**config.mk**
```make
export PLATFORM = asap7
export DESIGN_NAME = mips_multi_cycle_control
export DESIGN_NICKNAME = d
export VERILOG_FILES = /design/src/rtl/mips_multi_cycle_control_pkg.sv /design/src/rtl/mips_multi_cycle_control_decoder.sv /design/src/rtl/mips_multi_cycle_control.sv
export SDC_FILE = /design/constraint.sdc
export NUM_CORES = 1
export LEC_CHECK = 0
export BUFFER_PORTS_ARGS = -buffer_cell BUFx2_ASAP7_75t_R
export CORE_MARGIN = 1
export CORE_UTILIZATION = 30
export CORNER = TC
export CTS_CLUSTER_SIZE = 28
export DETAILED_ROUTE_END_ITERATION = 10
export GPL_TIMING_DRIVEN = 0
export PLACE_DENSITY_LB_ADDON = 0.15
export RECOVER_POWER = 100
export SLEW_MARGIN = 15
export SYNTH_ARGS = -nofsm -noshare
export SYNTH_HDL_FRONTEND = slang
export SYNTH_SLANG_ARGS = --single-unit
```
**constraint.sdc**
```tcl
# times in ps, capacitances in fF
create_clock -name clk -period 315 [get_ports clk]
set_input_delay 47.25 -clock clk [delete_from_list [all_inputs] [get_ports clk]]
set_output_delay 47.25 -clock clk [all_outputs]
set_load 2 [all_outputs]
```
**src/rtl/mips_multi_cycle_control_pkg.sv**
```systemverilog
// Shared encodings for the multi-cycle MIPS control unit: FSM states, opcodes,
// ALU/mux select codes and the packed control word driven by the decoder.
package mips_multi_cycle_control_pkg;

    typedef enum logic [3:0] {
        S_FETCH     = 4'd0,
        S_DECODE    = 4'd1,
        S_MEM_ADDR  = 4'd2,
        S_MEM_READ  = 4'd3,
        S_MEM_WB    = 4'd4,
        S_MEM_WRITE = 4'd5,
        S_EXECUTE   = 4'd6,
        S_ALU_WB    = 4'd7,
        S_BRANCH    = 4'd8,
        S_JUMP      = 4'd9,
        S_ADDI_EXEC = 4'd10,
        S_ADDI_WB   = 4'd11
    } state_e;

    localparam logic [5:0] OP_RTYPE = 6'b000000;
    localparam logic [5:0] OP_LW    = 6'b100011;
    localparam logic [5:0] OP_SW    = 6'b101011;
    localparam logic [5:0] OP_BEQ   = 6'b000100;
    localparam logic [5:0] OP_J     = 6'b000010;
    localparam logic [5:0] OP_ADDI  = 6'b001000;

    localparam logic [1:0] ALU_ADD   = 2'b00;
    localparam logic [1:0] ALU_SUB   = 2'b01;
    localparam logic [1:0] ALU_FUNCT = 2'b10;

    localparam logic [1:0] PC_ALU    = 2'b00;
    localparam logic [1:0] PC_ALUOUT = 2'b01;
    localparam logic [1:0] PC_JUMP   = 2'b10;

    localparam logic [1:0] SRCB_REG    = 2'b00;
    localparam logic [1:0] SRCB_FOUR   = 2'b01;
    localparam logic [1:0] SRCB_IMM    = 2'b10;
    localparam logic [1:0] SRCB_IMM_SH = 2'b11;

    typedef struct packed {
        logic       pc_write;
        logic       pc_write_cond;
        logic       i_or_d;
        logic       mem_read;
        logic       mem_write;
        logic       ir_write;
        logic       reg_dst;
        logic       mem_to_reg;
        logic       reg_write;
        logic       alu_src_a;
        logic [1:0] alu_src_b;
        logic [1:0] alu_op;
        logic [1:0] pc_source;
    } ctrl_t;

endpackage

```
**src/rtl/mips_multi_cycle_control_decoder.sv**
```systemverilog
// Combinational state -> control-word map; any state not listed drives all zeros.
module mips_main_decoder
    import mips_multi_cycle_control_pkg::*;
(
    input  state_e i_state,
    input  logic   i_mem_ready,
    output ctrl_t  o_ctl
);

    always_comb begin
        o_ctl = '0;
        case (i_state)
            S_FETCH: begin
                o_ctl.mem_read  = 1'b1;
                o_ctl.alu_src_b = SRCB_FOUR;
                o_ctl.alu_op    = ALU_ADD;
                o_ctl.pc_source = PC_ALU;
                // PC and IR latch only on the cycle the fetch completes
                o_ctl.pc_write  = i_mem_ready;
                o_ctl.ir_write  = i_mem_ready;
            end
            S_DECODE: begin
                o_ctl.alu_src_b = SRCB_IMM_SH;
                o_ctl.alu_op    = ALU_ADD;
            end
            S_MEM_ADDR, S_ADDI_EXEC: begin
                o_ctl.alu_src_a = 1'b1;
                o_ctl.alu_src_b = SRCB_IMM;
                o_ctl.alu_op    = ALU_ADD;
            end
            S_MEM_READ: begin
                o_ctl.mem_read = 1'b1;
                o_ctl.i_or_d   = 1'b1;
            end
            S_MEM_WB: begin
                o_ctl.reg_write  = 1'b1;
                o_ctl.mem_to_reg = 1'b1;
            end
            S_MEM_WRITE: begin
                o_ctl.mem_write = 1'b1;
                o_ctl.i_or_d    = 1'b1;
            end
            S_EXECUTE: begin
                o_ctl.alu_src_a = 1'b1;
                o_ctl.alu_src_b = SRCB_REG;
                o_ctl.alu_op    = ALU_FUNCT;
            end
            S_ALU_WB: begin
                o_ctl.reg_write = 1'b1;
                o_ctl.reg_dst   = 1'b1;
            end
            S_BRANCH: begin
                o_ctl.alu_src_a     = 1'b1;
                o_ctl.alu_src_b     = SRCB_REG;
                o_ctl.alu_op        = ALU_SUB;
                o_ctl.pc_source     = PC_ALUOUT;
                o_ctl.pc_write_cond = 1'b1;
            end
            S_JUMP: begin
                o_ctl.pc_write  = 1'b1;
                o_ctl.pc_source = PC_JUMP;
            end
            S_ADDI_WB: o_ctl.reg_write = 1'b1;
            default: ;
        endcase
    end

endmodule

```
**src/rtl/mips_multi_cycle_control.sv**
```systemverilog
// Multi-cycle MIPS control FSM: state register, next-state logic, retired
// instruction counter and sticky illegal-opcode flag around the main decoder.
module mips_multi_cycle_control
    import mips_multi_cycle_control_pkg::*;
#(
    parameter int INSTR_CNT_W = 32
) (
    input  logic                   clk,
    input  logic                   rst,
    input  logic [5:0]             opcode,
    input  logic                   zero,
    input  logic                   mem_ready,
    output logic                   pc_write,
    output logic                   pc_write_cond,
    output logic                   i_or_d,
    output logic                   mem_read,
    output logic                   mem_write,
    output logic                   ir_write,
    output logic                   reg_dst,
    output logic                   mem_to_reg,
    output logic                   reg_write,
    output logic                   alu_src_a,
    output logic [1:0]             alu_src_b,
    output logic [1:0]             alu_op,
    output logic [1:0]             pc_source,
    output logic [3:0]             state_o,
    output logic [INSTR_CNT_W-1:0] instr_retired,
    output logic                   illegal_op
);

    state_e                 r_state;
    state_e                 w_next;
    logic                   w_retire;
    logic                   w_illegal;
    ctrl_t                  w_ctl;
    logic [INSTR_CNT_W-1:0] r_retired;
    logic                   r_illegal;
    // Branch qualification with zero happens in the datapath, not here
    logic                   w_unused_zero;

    assign w_unused_zero = zero;

    always_ff @(posedge clk or negedge rst) begin
        if (!rst) begin
            r_state   <= S_FETCH;
            r_retired <= '0;
            r_illegal <= 1'b0;
        end else begin
            r_state <= w_next;
            if (w_retire)
                r_retired <= r_retired + 1'b1;
            if (w_illegal)
                r_illegal <= 1'b1;
        end
    end

    always_comb begin
        w_next    = S_FETCH;
        w_retire  = 1'b0;
        w_illegal = 1'b0;
        case (r_state)
            S_FETCH:  w_next = mem_ready ? S_DECODE : S_FETCH;
            S_DECODE: begin
                case (opcode)
                    OP_RTYPE:     w_next = S_EXECUTE;
                    OP_LW, OP_SW: w_next = S_MEM_ADDR;
                    OP_BEQ:       w_next = S_BRANCH;
                    OP_J:         w_next = S_JUMP;
                    OP_ADDI:      w_next = S_ADDI_EXEC;
                    default:      w_illegal = 1'b1;
                endcase
            end
            S_MEM_ADDR:  w_next = (opcode == OP_LW) ? S_MEM_READ : S_MEM_WRITE;
            S_MEM_READ:  w_next = mem_ready ? S_MEM_WB : S_MEM_READ;
            S_MEM_WRITE: begin
                if (mem_ready) w_retire = 1'b1;
                else           w_next   = S_MEM_WRITE;
            end
            S_EXECUTE:   w_next = S_ALU_WB;
            S_ADDI_EXEC: w_next = S_ADDI_WB;
            S_MEM_WB, S_ALU_WB, S_BRANCH, S_JUMP, S_ADDI_WB: w_retire = 1'b1;
            default: ;
        endcase
    end

    mips_main_decoder u_dec (
        .i_state     (r_state),
        .i_mem_ready (mem_ready),
        .o_ctl       (w_ctl)
    );

    // Strobes are gated combinationally so they drop the instant reset asserts
    assign pc_write      = w_ctl.pc_write      & rst;
    assign pc_write_cond = w_ctl.pc_write_cond & rst;
    assign mem_read      = w_ctl.mem_read      & rst;
    assign mem_write     = w_ctl.mem_write     & rst;
    assign ir_write      = w_ctl.ir_write      & rst;
    assign reg_write     = w_ctl.reg_write     & rst;
    assign i_or_d        = w_ctl.i_or_d;
    assign reg_dst       = w_ctl.reg_dst;
    assign mem_to_reg    = w_ctl.mem_to_reg;
    assign alu_src_a     = w_ctl.alu_src_a;
    assign alu_src_b     = w_ctl.alu_src_b;
    assign alu_op        = w_ctl.alu_op;
    assign pc_source     = w_ctl.pc_source;
    assign state_o       = r_state;
    assign instr_retired = r_retired;
    assign illegal_op    = r_illegal;

endmodule

```
**asap7_excerpts/config.mk**
```make
# From asap7/config.mk (excerpt)
# The design's config.mk overrides what is set with ?=.
export DONT_USE_CELLS          = *x1p*_ASAP7* *xp*_ASAP7*
export DONT_USE_CELLS          += SDF* ICG*
export IO_PLACER_H             ?= M4
export IO_PLACER_V             ?= M5
export PLACE_DENSITY ?= 0.60
export MIN_ROUTING_LAYER       ?= M2
export MIN_CLK_ROUTING_LAYER   ?= M4
export MAX_ROUTING_LAYER       ?= M7
```
**asap7_excerpts/tech.lef**
```lef
# From asap7/lef/asap7_tech_1x_201209.lef (excerpt)
LAYER M2
  TYPE ROUTING ;
  DIRECTION HORIZONTAL ;
  WIDTH 0.018 ;
  PITCH 0.045 0.036 ;
END M2
LAYER M3
  TYPE ROUTING ;
  DIRECTION VERTICAL ;
  PITCH 0.036 ;
  WIDTH 0.018 ;
END M3
LAYER M4
  TYPE ROUTING ;
  DIRECTION HORIZONTAL ;
  PITCH 0.048 ;
  WIDTH 0.024 ;
END M4
LAYER M5
  TYPE ROUTING ;
  DIRECTION VERTICAL ;
  PITCH 0.048 ;
  WIDTH 0.024 ;
END M5
LAYER M6
  TYPE ROUTING ;
  DIRECTION HORIZONTAL ;
  PITCH 0.064 ;
  WIDTH 0.032 ;
END M6
LAYER M7
  TYPE ROUTING ;
  DIRECTION VERTICAL ;
  PITCH 0.064 ;
  WIDTH 0.032 ;
  TYPE ROUTING ;
  DIRECTION VERTICAL ;
END M7
# From asap7/lef/asap7sc7p5t_28_R_1x_220121a.lef (excerpt)
SITE asap7sc7p5t
  CLASS CORE ;
  SIZE 0.054 BY 0.270 ;
END asap7sc7p5t
```
**asap7_excerpts/setRC.tcl**
```tcl
# From asap7/setRC.tcl (excerpt)
# kohm/um and fF/um, for estimates until the routed wires are extracted.
set_layer_rc -layer M2 -resistance 4.62311E-02 -capacitance 1.84542E-01
set_layer_rc -layer M3 -resistance 3.63251E-02 -capacitance 1.53955E-01
set_layer_rc -layer M4 -resistance 2.03083E-02 -capacitance 1.89434E-01
set_layer_rc -layer M5 -resistance 1.93005E-02 -capacitance 1.71593E-01
set_layer_rc -layer M6 -resistance 1.18619E-02 -capacitance 1.76146E-01
set_layer_rc -layer M7 -resistance 1.25311E-02 -capacitance 1.47030E-01
set_wire_rc -signal -resistance 3.23151E-02 -capacitance 1.73323E-01
set_wire_rc -clock -resistance 5.13971E-02 -capacitance 1.44549E-01
```
**asap7_excerpts/cells.lib**
```liberty
/* An excerpt, not the whole library; the values are those that the flow read. It holds, for a
   selection of cell families, the type with the most total area after synthesis. It also covers
   part of the worst setup path after synthesis. Delay tables are given for some arcs of that path.
   Of an arc's conditions, only those that set its delay on the path are kept. The other tables are
   samples, cut to their first index points. Units and nominal conditions, the same in each file,
   are given once. Everything else is left out. */
/* asap7/lib/NLDM/asap7sc7p5t_SEQ_RVT_TT_nldm_220123.lib */
library (asap7sc7p5t_SEQ_RVT_TT_nldm_220123) {
  delay_model : table_lookup;
  capacitive_load_unit (1,ff);
  leakage_power_unit : "1pW";
  time_unit : "1ps";
  voltage_unit : "1V";
  nom_temperature : 25;
  nom_voltage : 0.7;
  operating_conditions (PVT_0P7V_25C) {
    process : 1;
    temperature : 25;
    voltage : 0.7;
  }
  lu_table_template (delay_template_7x7) {
    variable_1 : input_net_transition;
    variable_2 : total_output_net_capacitance;
  }
  power_lut_template (passive_power_template_7x1) {
    variable_1 : input_transition_time;
  }
  cell (DFFASRHQNx1_ASAP7_75t_R) {
    area : 0.37908;
    leakage_power () {
      value : 288.555;
    }
    pin (QN) {
      direction : output;
      function : "IQN";
      timing () {
        related_pin : "CLK";
        timing_sense : non_unate;
        timing_type : rising_edge;
        cell_fall (delay_template_7x7) {
          index_1 ("5, 10, 20, 40, 80, 160, 320");
          index_2 ("0.72, 1.44, 2.88, 5.76, 11.52, 23.04, 46.08");
          values ( \
            "52.3163, 58.133, 67.2161, 80.6453, 102.26, 141.037, 216.121", \
            "54.0278, 59.8579, 68.9454, 82.3745, 103.994, 142.767, 217.848", \
            "57.3852, 63.2169, 72.3062, 85.7377, 107.359, 146.133, 221.215", \
            "63.0432, 68.8819, 77.9739, 91.4094, 113.046, 151.79, 226.828", \
            "71.2421, 77.1001, 86.1947, 99.6339, 121.274, 160.028, 235.072", \
            "82.509, 88.3227, 97.4044, 110.844, 132.466, 171.227, 246.26", \
            "97.6352, 103.419, 112.47, 125.896, 147.549, 186.348, 261.403" \
          );
        }
      }
    }
    pin (CLK) {
      direction : input;
      capacitance : 0.462899;
      internal_power () {
        when : "(!D * !RESETN * !SETN * !QN)";
        rise_power (passive_power_template_7x1) {
          index_1 ("5, 10, 20");
          values ( \
            "0.267014, 0.264108, 0.259228" \
          );
        }
      }
    }
    pin (D) {
      direction : input;
      capacitance : 0.561679;
    }
    pin (RESETN) {
      direction : input;
      capacitance : 0.73979;
    }
    pin (SETN) {
      direction : input;
      capacitance : 1.07945;
    }
    ff (IQN,IQNN) {
      clear : "!SETN";
      clocked_on : "CLK";
      next_state : "!D";
      preset : "!RESETN";
    }
  }
}
/* asap7/lib/NLDM/asap7sc7p5t_SIMPLE_RVT_TT_nldm_211120.lib.gz */
library (asap7sc7p5t_SIMPLE_RVT_TT_nldm_211120) {
  lu_table_template (delay_template_7x7_x1) {
    variable_1 : input_net_transition;
    variable_2 : total_output_net_capacitance;
  }
  cell (OR4x1_ASAP7_75t_R) {
    area : 0.10206;
    leakage_power () {
      value : 88.8269;
    }
    pin (Y) {
      direction : output;
      function : "(A) + (B) + (C) + (D)";
    }
    pin (A) {
      direction : input;
      capacitance : 0.596175;
    }
    pin (B) {
      direction : input;
      capacitance : 0.551855;
    }
    pin (C) {
      direction : input;
      capacitance : 0.547777;
    }
    pin (D) {
      direction : input;
      capacitance : 0.567232;
    }
  }
  cell (XNOR2x1_ASAP7_75t_R) {
    area : 0.17496;
    pin (Y) {
      direction : output;
      function : "(A * B) + (!A * !B)";
      timing () {
        related_pin : "B";
        timing_sense : negative_unate;
        timing_type : combinational;
        when : "!A";
        cell_rise (delay_template_7x7_x1) {
          index_1 ("5, 10, 20, 40, 80, 160, 320");
          index_2 ("0.72, 1.44, 2.88, 5.76, 11.52, 23.04, 46.08");
          values ( \
            "10.1242, 13.0372, 18.7106, 29.9087, 52.2029, 96.7051, 185.629", \
            "11.5028, 14.4283, 20.1253, 31.3396, 53.6465, 98.1679, 187.09", \
            "13.9732, 17.0987, 22.7931, 34.0636, 56.2864, 100.843, 189.782", \
            "17.5456, 21.2578, 27.8276, 39.3566, 61.7714, 106.308, 195.071", \
            "22.6463, 27.2954, 35.4204, 49.0913, 72.5696, 117.026, 205.935", \
            "29.7782, 35.7739, 46.3517, 62.8965, 91.4017, 138.868, 228.032", \
            "40.2889, 48.3615, 61.8133, 83.3648, 118.986, 176.064, 270.828" \
          );
        }
      }
    }
    pin (A) {
      direction : input;
      capacitance : 1.51956;
    }
    pin (B) {
      direction : input;
      capacitance : 1.51635;
    }
  }
  cell (XNOR2x2_ASAP7_75t_R) {
    area : 0.16038;
    leakage_power () {
      value : 236.537;
    }
    pin (Y) {
      direction : output;
      function : "(A * B) + (!A * !B)";
    }
    pin (A) {
      direction : input;
      capacitance : 0.972655;
    }
    pin (B) {
      direction : input;
      capacitance : 0.940348;
    }
  }
}
```
Word-level counts from Yosys, hierarchy flattened
Index checks and enable logic that the tools add are counted.
Word-level totals
  register bits: 37
  bits of input ports: 10
  logic and storage cells: 58
Operators by class
  $add $sub $neg: 1
  equal/unequal tests: 16
  multiplexer cells: 22
  bitwise gates (word level): 6
  reductions and logical operators: 10
Operators by type and width (number)
  $pmux W4 S5: 2
  $add A32 B1 Y32 const B: 1
  $pmux W4 S7: 1
  $eq A4 B3 Y1 const B: 4
  $eq A4 B4 Y1 const B: 4
  $mux W1: 13
  $eq A6 B6 Y1 const B: 2
  $mux W3: 3
  $eq A4 B2 Y1 const B: 2
  $reduce_or A2 Y1: 4
  $and A1 B1 Y1: 6
  $eq A6 B2 Y1 const B: 1
  $eq A6 B3 Y1 const B: 1
  $eq A6 B4 Y1 const B: 1
  $logic_not A6 Y1: 1
  $reduce_or A6 Y1: 1
  $reduce_or A5 Y1: 1
  $eq A4 B1 Y1 const B: 1
  $logic_not A4 Y1: 1
  $pmux W1 S2: 2
  $pmux W2 S2: 1
  $reduce_or A4 Y1: 1
  $reduce_or A3 Y1: 1

Logic depth before layout (Yosys ltp)
  depth after elaboration: 4
  depth in mapped cells: 6

Cells and area by module
A second synthesis with hierarchy kept.
Unflattened totals
  cells, all modules: 264
  area total of the unflattened synthesis: 36.188 um^2
By module, submodules not included
  mips_multi_cycle_control: times used 1, cells each 228, area an instance 32.776 um^2, seq. area each 14.026 um^2
  mips_main_decoder: times used 1, cells each 36, area an instance 3.412 um^2, seq. area each 0.000 um^2

Worst setup path before layout
No wires, ideal clock.
  path kind: register to register
  start point: register r_retired[16] (netlist: instr_retired[16])
  end point: register r_retired[30] (netlist: instr_retired[30])
  arrival time: 276.7 ps
  required time: 288.5 ps
  path slack: 11.9 ps
  stages on the path, launching flop included: 6
  buffers on the path: 0
  clock period less this slack: 303.1 ps
  cells stage by stage: DFFASRHQNx1 -> OR5x1 -> OR4x1 -> OR5x1 -> OR5x1 -> XNOR2x1
Between the ends
  word-level cells in the longest chain between the ends: 1
Ends and longest elaborated chain
  start: declaration: line mips_multi_cycle_control.sv:36  | logic [INSTR_CNT_W-1:0] r_retired;
  start signal: assignment: line mips_multi_cycle_control.sv:51  | r_retired <= r_retired + 1'b1;
  $add A32 B1 Y32: line mips_multi_cycle_control.sv:51
Every way passes these cells.
A chain may end at the register's enable or synchronous reset.

Worst setup path in the final report
Ends and elaborated chain as after synthesis.

The excerpt's cells in the synthesized netlist
Instances and area
  DFFASRHQNx1: number 37, total area 14.026 um^2
  XNOR2x2: number 29, total area 4.651 um^2
  OR4x1: number 25, total area 2.552 um^2
  XNOR2x1: number 1, total area 0.175 um^2
  other types (23): number 156, total area 12.947 um^2
  all cells: number 248, total area 34.350 um^2

Worst setup path after synthesis, arc by arc
No wires, ideal clock.
Launch
  path kind: register to register
  launch clock arrival: 0.0 ps
Arcs
  DFFASRHQNx1: pins CLK->QN, transitions rise->fall, slew at the input 0.0 ps, output load 4.38 fF, arc delay 72.5 ps, arrival at the output 72.5 ps
  OR5x1: pins D->Y, transitions fall->fall, slew at the input 47.7 ps, output load 0.57 fF, arc delay 51.5 ps, arrival at the output 124.0 ps
  OR4x1: pins D->Y, transitions fall->fall, slew at the input 15.2 ps, output load 1.01 fF, arc delay 40.3 ps, arrival at the output 164.3 ps
  OR5x1: pins E->Y, transitions fall->fall, slew at the input 16.4 ps, output load 0.51 fF, arc delay 46.4 ps, arrival at the output 210.7 ps
  OR5x1: pins E->Y, transitions fall->fall, slew at the input 14.6 ps, output load 1.52 fF, arc delay 52.3 ps, arrival at the output 263.0 ps
  XNOR2x1: pins B->Y, transitions fall->rise, slew at the input 22.4 ps, output load 0.56 fF, arc delay 13.7 ps, arrival at the output 276.7 ps
End of the path
  arrival time: 276.7 ps
  required time: 288.5 ps
  path slack: 11.9 ps

==> metrics.md <==
| Metric | Value |
|---|---|
| Commonest cells after routing, fill and taps aside | `BUFx2_ASAP7_75t_R (73), INVx1_ASAP7_75t_R (40), DFFASRHQNx1_ASAP7_75t_R (37), TIEHIx1_ASAP7_75t_R (37), XNOR2x2_ASAP7_75t_R (29)` |
| Main combinational cell family by area after synthesis | `simple AND/OR/NAND/NOR gates` |
| Die area | `about 160 um^2` |
| First-pass GRT wire length | `1274 um` |
| Final total negative setup slack | `0 ps` |
| Post-detailed-route wirelength per cell | `approximately 1.8 um` |
| Hold violation total from the final report | `0` |
| Maximum buffer depth of the clock tree | `2` |
| Power Dens Cells | `around 8900 nW/um^2` |
| Critical path fanouts, max | `8` |
| Post-layout net count | `between 300 and 400` |
| Compound-gate portion of the synthesized area | `between 8 and 9%` |
| Number of remaining DRC errors | `0` |
| Share of synthesized area occupied by flip-flops and latches | `40.83%` |
| Combined global-route utilization of all metal layers | `under 10%` |
| Adder-Cell Fraction of Synth Area | `0%` |
| Worst hold path class | `in2async` |
| Non-filler instance count after layout | `around 440` |
| Number of top-level pins | `between 60 and 70` |
| CTS clk-pin slew, worst paths | `around 23 ps` |
| Area share of the leading cell type in the synthesized netlist | `about two fifths` |
| Clock tree from TritonCTS | `done` |
| Slew at the pin with the worst max-slew slack | `around 190 ps` |
| Effective utilization at floorplan | `between 30% and 40%` |
| Starting DRT DRC Count | `60` |
| Simple-gate area share of the yosys netlist | `between 20% and 30%` |
| Max-slew violation count | `0` |
| Mean cell area of the mapped netlist | `approximately 0.14 um^2` |
| Buffers on Ports | `60` |
| Final wirelength | `between 700 and 800 um` |
| Worst Setup Slack post-DPL | `-8.701 ps` |
| Area added between synthesis and finish | `30.43%` |
| Total clock buffers created by CTS | `5` |
| Total via count after detailed routing | `around 2.7k` |
| Number of hold buffers added after cts | `0` |
| Post-Route Skew | `around 3.6 ps` |
| RSZ-0062 raised after global routing | `yes` |
| Slew Limit Headroom | `between 40 and 50%` |
| Period Utilization, post-route | `between 90% and 100%` |
| Ant. Diodes | `0` |
| Drt via density | `just over 6` |
| Arrival time at the worst endpoint | `~350 ps` |
| Die Span X | `~13 um` |
| Fmax achieved | `roughly 3200 MHz` |
| Htree depth | `2` |
| Number of global-route vias before repair | `2547` |
| Area share of xor/xnor cells in the synthesized design | `14.98%` |
| Placer Congestion | `0.5095` |
| Total congestion overflow after global routing | `0` |
| WS Path Type | `reg2reg` |
| Synthesis warning total | `1` |
| Number of distinct standard cells referenced by the synthesized netlist | `27` |
| Worst reg-to-reg path cell count | `6` |
| Run status | `finished, final reports clean` |
| Iteration count of the initial detailed-routing pass | `2` |
| Crit start category | `register` |
| Largest net degree at the start of global routing | `44` |
| Vertical die dimension | `between 10 and 15 um` |
| Max-Cap Viols | `0` |
| Flop and latch count out of synthesis | `37` |
| Final critical delay including setup and external delays | `around 310 ps` |
| Number of sinks driven by the clock tree | `37` |
| Synth area leader | `DFFASRHQNx1_ASAP7_75t_R` |
| Final setup violation count | `0` |
| Fraction of layout cells with a size suffix above 1 | `about two fifths` |
| Most frequent standard cell in the layout excluding fill and tap cells | `BUFx2_ASAP7_75t_R` |
| Most area-consuming cells after synthesis | `DFFASRHQNx1_ASAP7_75t_R (41%), XNOR2x2_ASAP7_75t_R (14%), OR4x1_ASAP7_75t_R (7.4%)` |
| Number of cell rows | `39` |
| Minimum hold slack | `between 20 and 25 ps` |
| Post-detailed-route count of antenna-violating nets | `0` |
| Post-synthesis instance area | `~34 um^2` |
| Endpoint class of the critical path | `register` |
| Leakage | `40.42 nW` |
| Cell at the root of the clock tree | `BUFx4_ASAP7_75t_R` |
| Worst-skew pair later-pin latency | `56 ps` |
| Number of fillers in the final layout | `between 600 and 700` |
| Placeable core region | `around 110 um^2` |
| Number of standard cells after synthesis | `about 250` |
| Placed cells | `roughly 420` |
| Required arrival time at the worst endpoint | `around 350 ps` |
| Post-DP HPWL | `583.2 um` |
| Final worst slack | `around 3.5 ps` |
| Maximum resistive drop on vdd | `just under 3 mV` |
[cell usage after synthesis (all sizes together)]
| master | number |
|---|---|
| INV | 42 |
| DFFASRHQN | 37 |
| XNOR2 | 30 |
| OR4 | 25 |
| OR3 | 22 |
| AND2 | 15 |
| BUF | 11 |
| AND3 | 10 |
| OR5 | 10 |
| NOR2 | 8 |
| AO21 | 6 |
| AO22 | 4 |
| AO32 | 4 |
| NAND2 | 4 |
| OAI21 | 4 |
| AND4 | 3 |
| OR2 | 3 |
| OA21 | 2 |
| XOR2 | 2 |
| AND5 | 1 |
| AO211 | 1 |
| AO221 | 1 |
| AO31 | 1 |
| OA211 | 1 |
| TIEHI | 1 |
[sequential cells by signal, summed over array words and instances, names as in the netlist]
signal         count
instr_retired     32
state_o            4
illegal_op         1
[worst paths after layout]
check / start / to / slack [ps]
min: rst / instr_retired[6]$_DFFE_PN0P_ / 23
min in group clk: opcode[1] / illegal_op$_DFFE_PN0P_ / 41
max: instr_retired[16]$_DFFE_PN0P_ / instr_retired[30]$_DFFE_PN0P_ / 4
max reg2reg: instr_retired[16]$_DFFE_PN0P_ / instr_retired[30]$_DFFE_PN0P_ / 4
max in group asynchronous: rst / state_o[1]$_DFF_PN0_ / 253
min reg2reg: illegal_op$_DFFE_PN0P_ / illegal_op$_DFFE_PN0P_ / 56
[power by group]
group          total [W]  switching (W)  internal, W
logic           0.000131      0.0000684    0.0000627
clock network   0.000111      0.0000474    0.0000631
registers       0.000156      0.0000153     0.000140
total           0.000397       0.000131     0.000266
[metal layers]
layer  GRT usage, %  wire length (um)  vias up
M1                -                 -     1042
M7                0                 0        -
M6                0                 0        0
M2            14.03               329     1495
M3            11.58               375      117
M5            2.068                32        0
M4            2.222                55       45
[cell families (layout without fill, tap and decap cells)]
kind of cell | count (synthesis) | in the layout
compound gates | 24 | 24
flops | 37 | 37
other cells | 1 | 37
simple gates | 101 | 101
buf+inv | 53 | 133
xor+xnor | 32 | 32
[worst max-delay path, cell delays in order, from the launching register on]
cell                     delay [ps]
DFFASRHQNx1_ASAP7_75t_R          57
BUFx2_ASAP7_75t_R                32
OR5x1_ASAP7_75t_R                49
OR4x1_ASAP7_75t_R                43
OR5x1_ASAP7_75t_R                47
OR5x1_ASAP7_75t_R                53
XNOR2x1_ASAP7_75t_R              14
[layout make-up]
class / count / area [um^2] / share of cell area (%)
Tie cell: 37 / 1.618 / 3.612
Multi-Input combinational cell: 157 / 17.64 / 39.38
Clock buffer: 8 / 1.064 / 2.376
Tap cell: 78 / 2.274 / 5.076
Timing Repair Buffer: 72 / 5.395 / 12.04
Buffer: 11 / 0.9185 / 2.050
Sequential cell: 37 / 14.03 / 31.31
Inverter: 42 / 1.866 / 4.165
[what timing repair did]
item / 4_1_cts / 5_1_grt
resized for setup: 4 / 5
setup buffers: 4 / 8
endpoints found under the setup margin: 11 / 12
[stage by stage]
| step | utilization (%) | area, um^2 | power [W] |
|---|---|---|---|
| CTS | 39.37 | 44.10 | 0.0004007 |
| finish | 40.00 | 44.80 | 0.0003973 |
| global placement | 38.01 | 42.57 | 0.0002853 |
| global route | 40.00 | 44.80 | 0.0004127 |
| floorplan | - | 35.93 | 0.0002484 |
| detailed placement | 38.01 | 42.57 | 0.0002862 |
(Power assumes the default switching activity.)
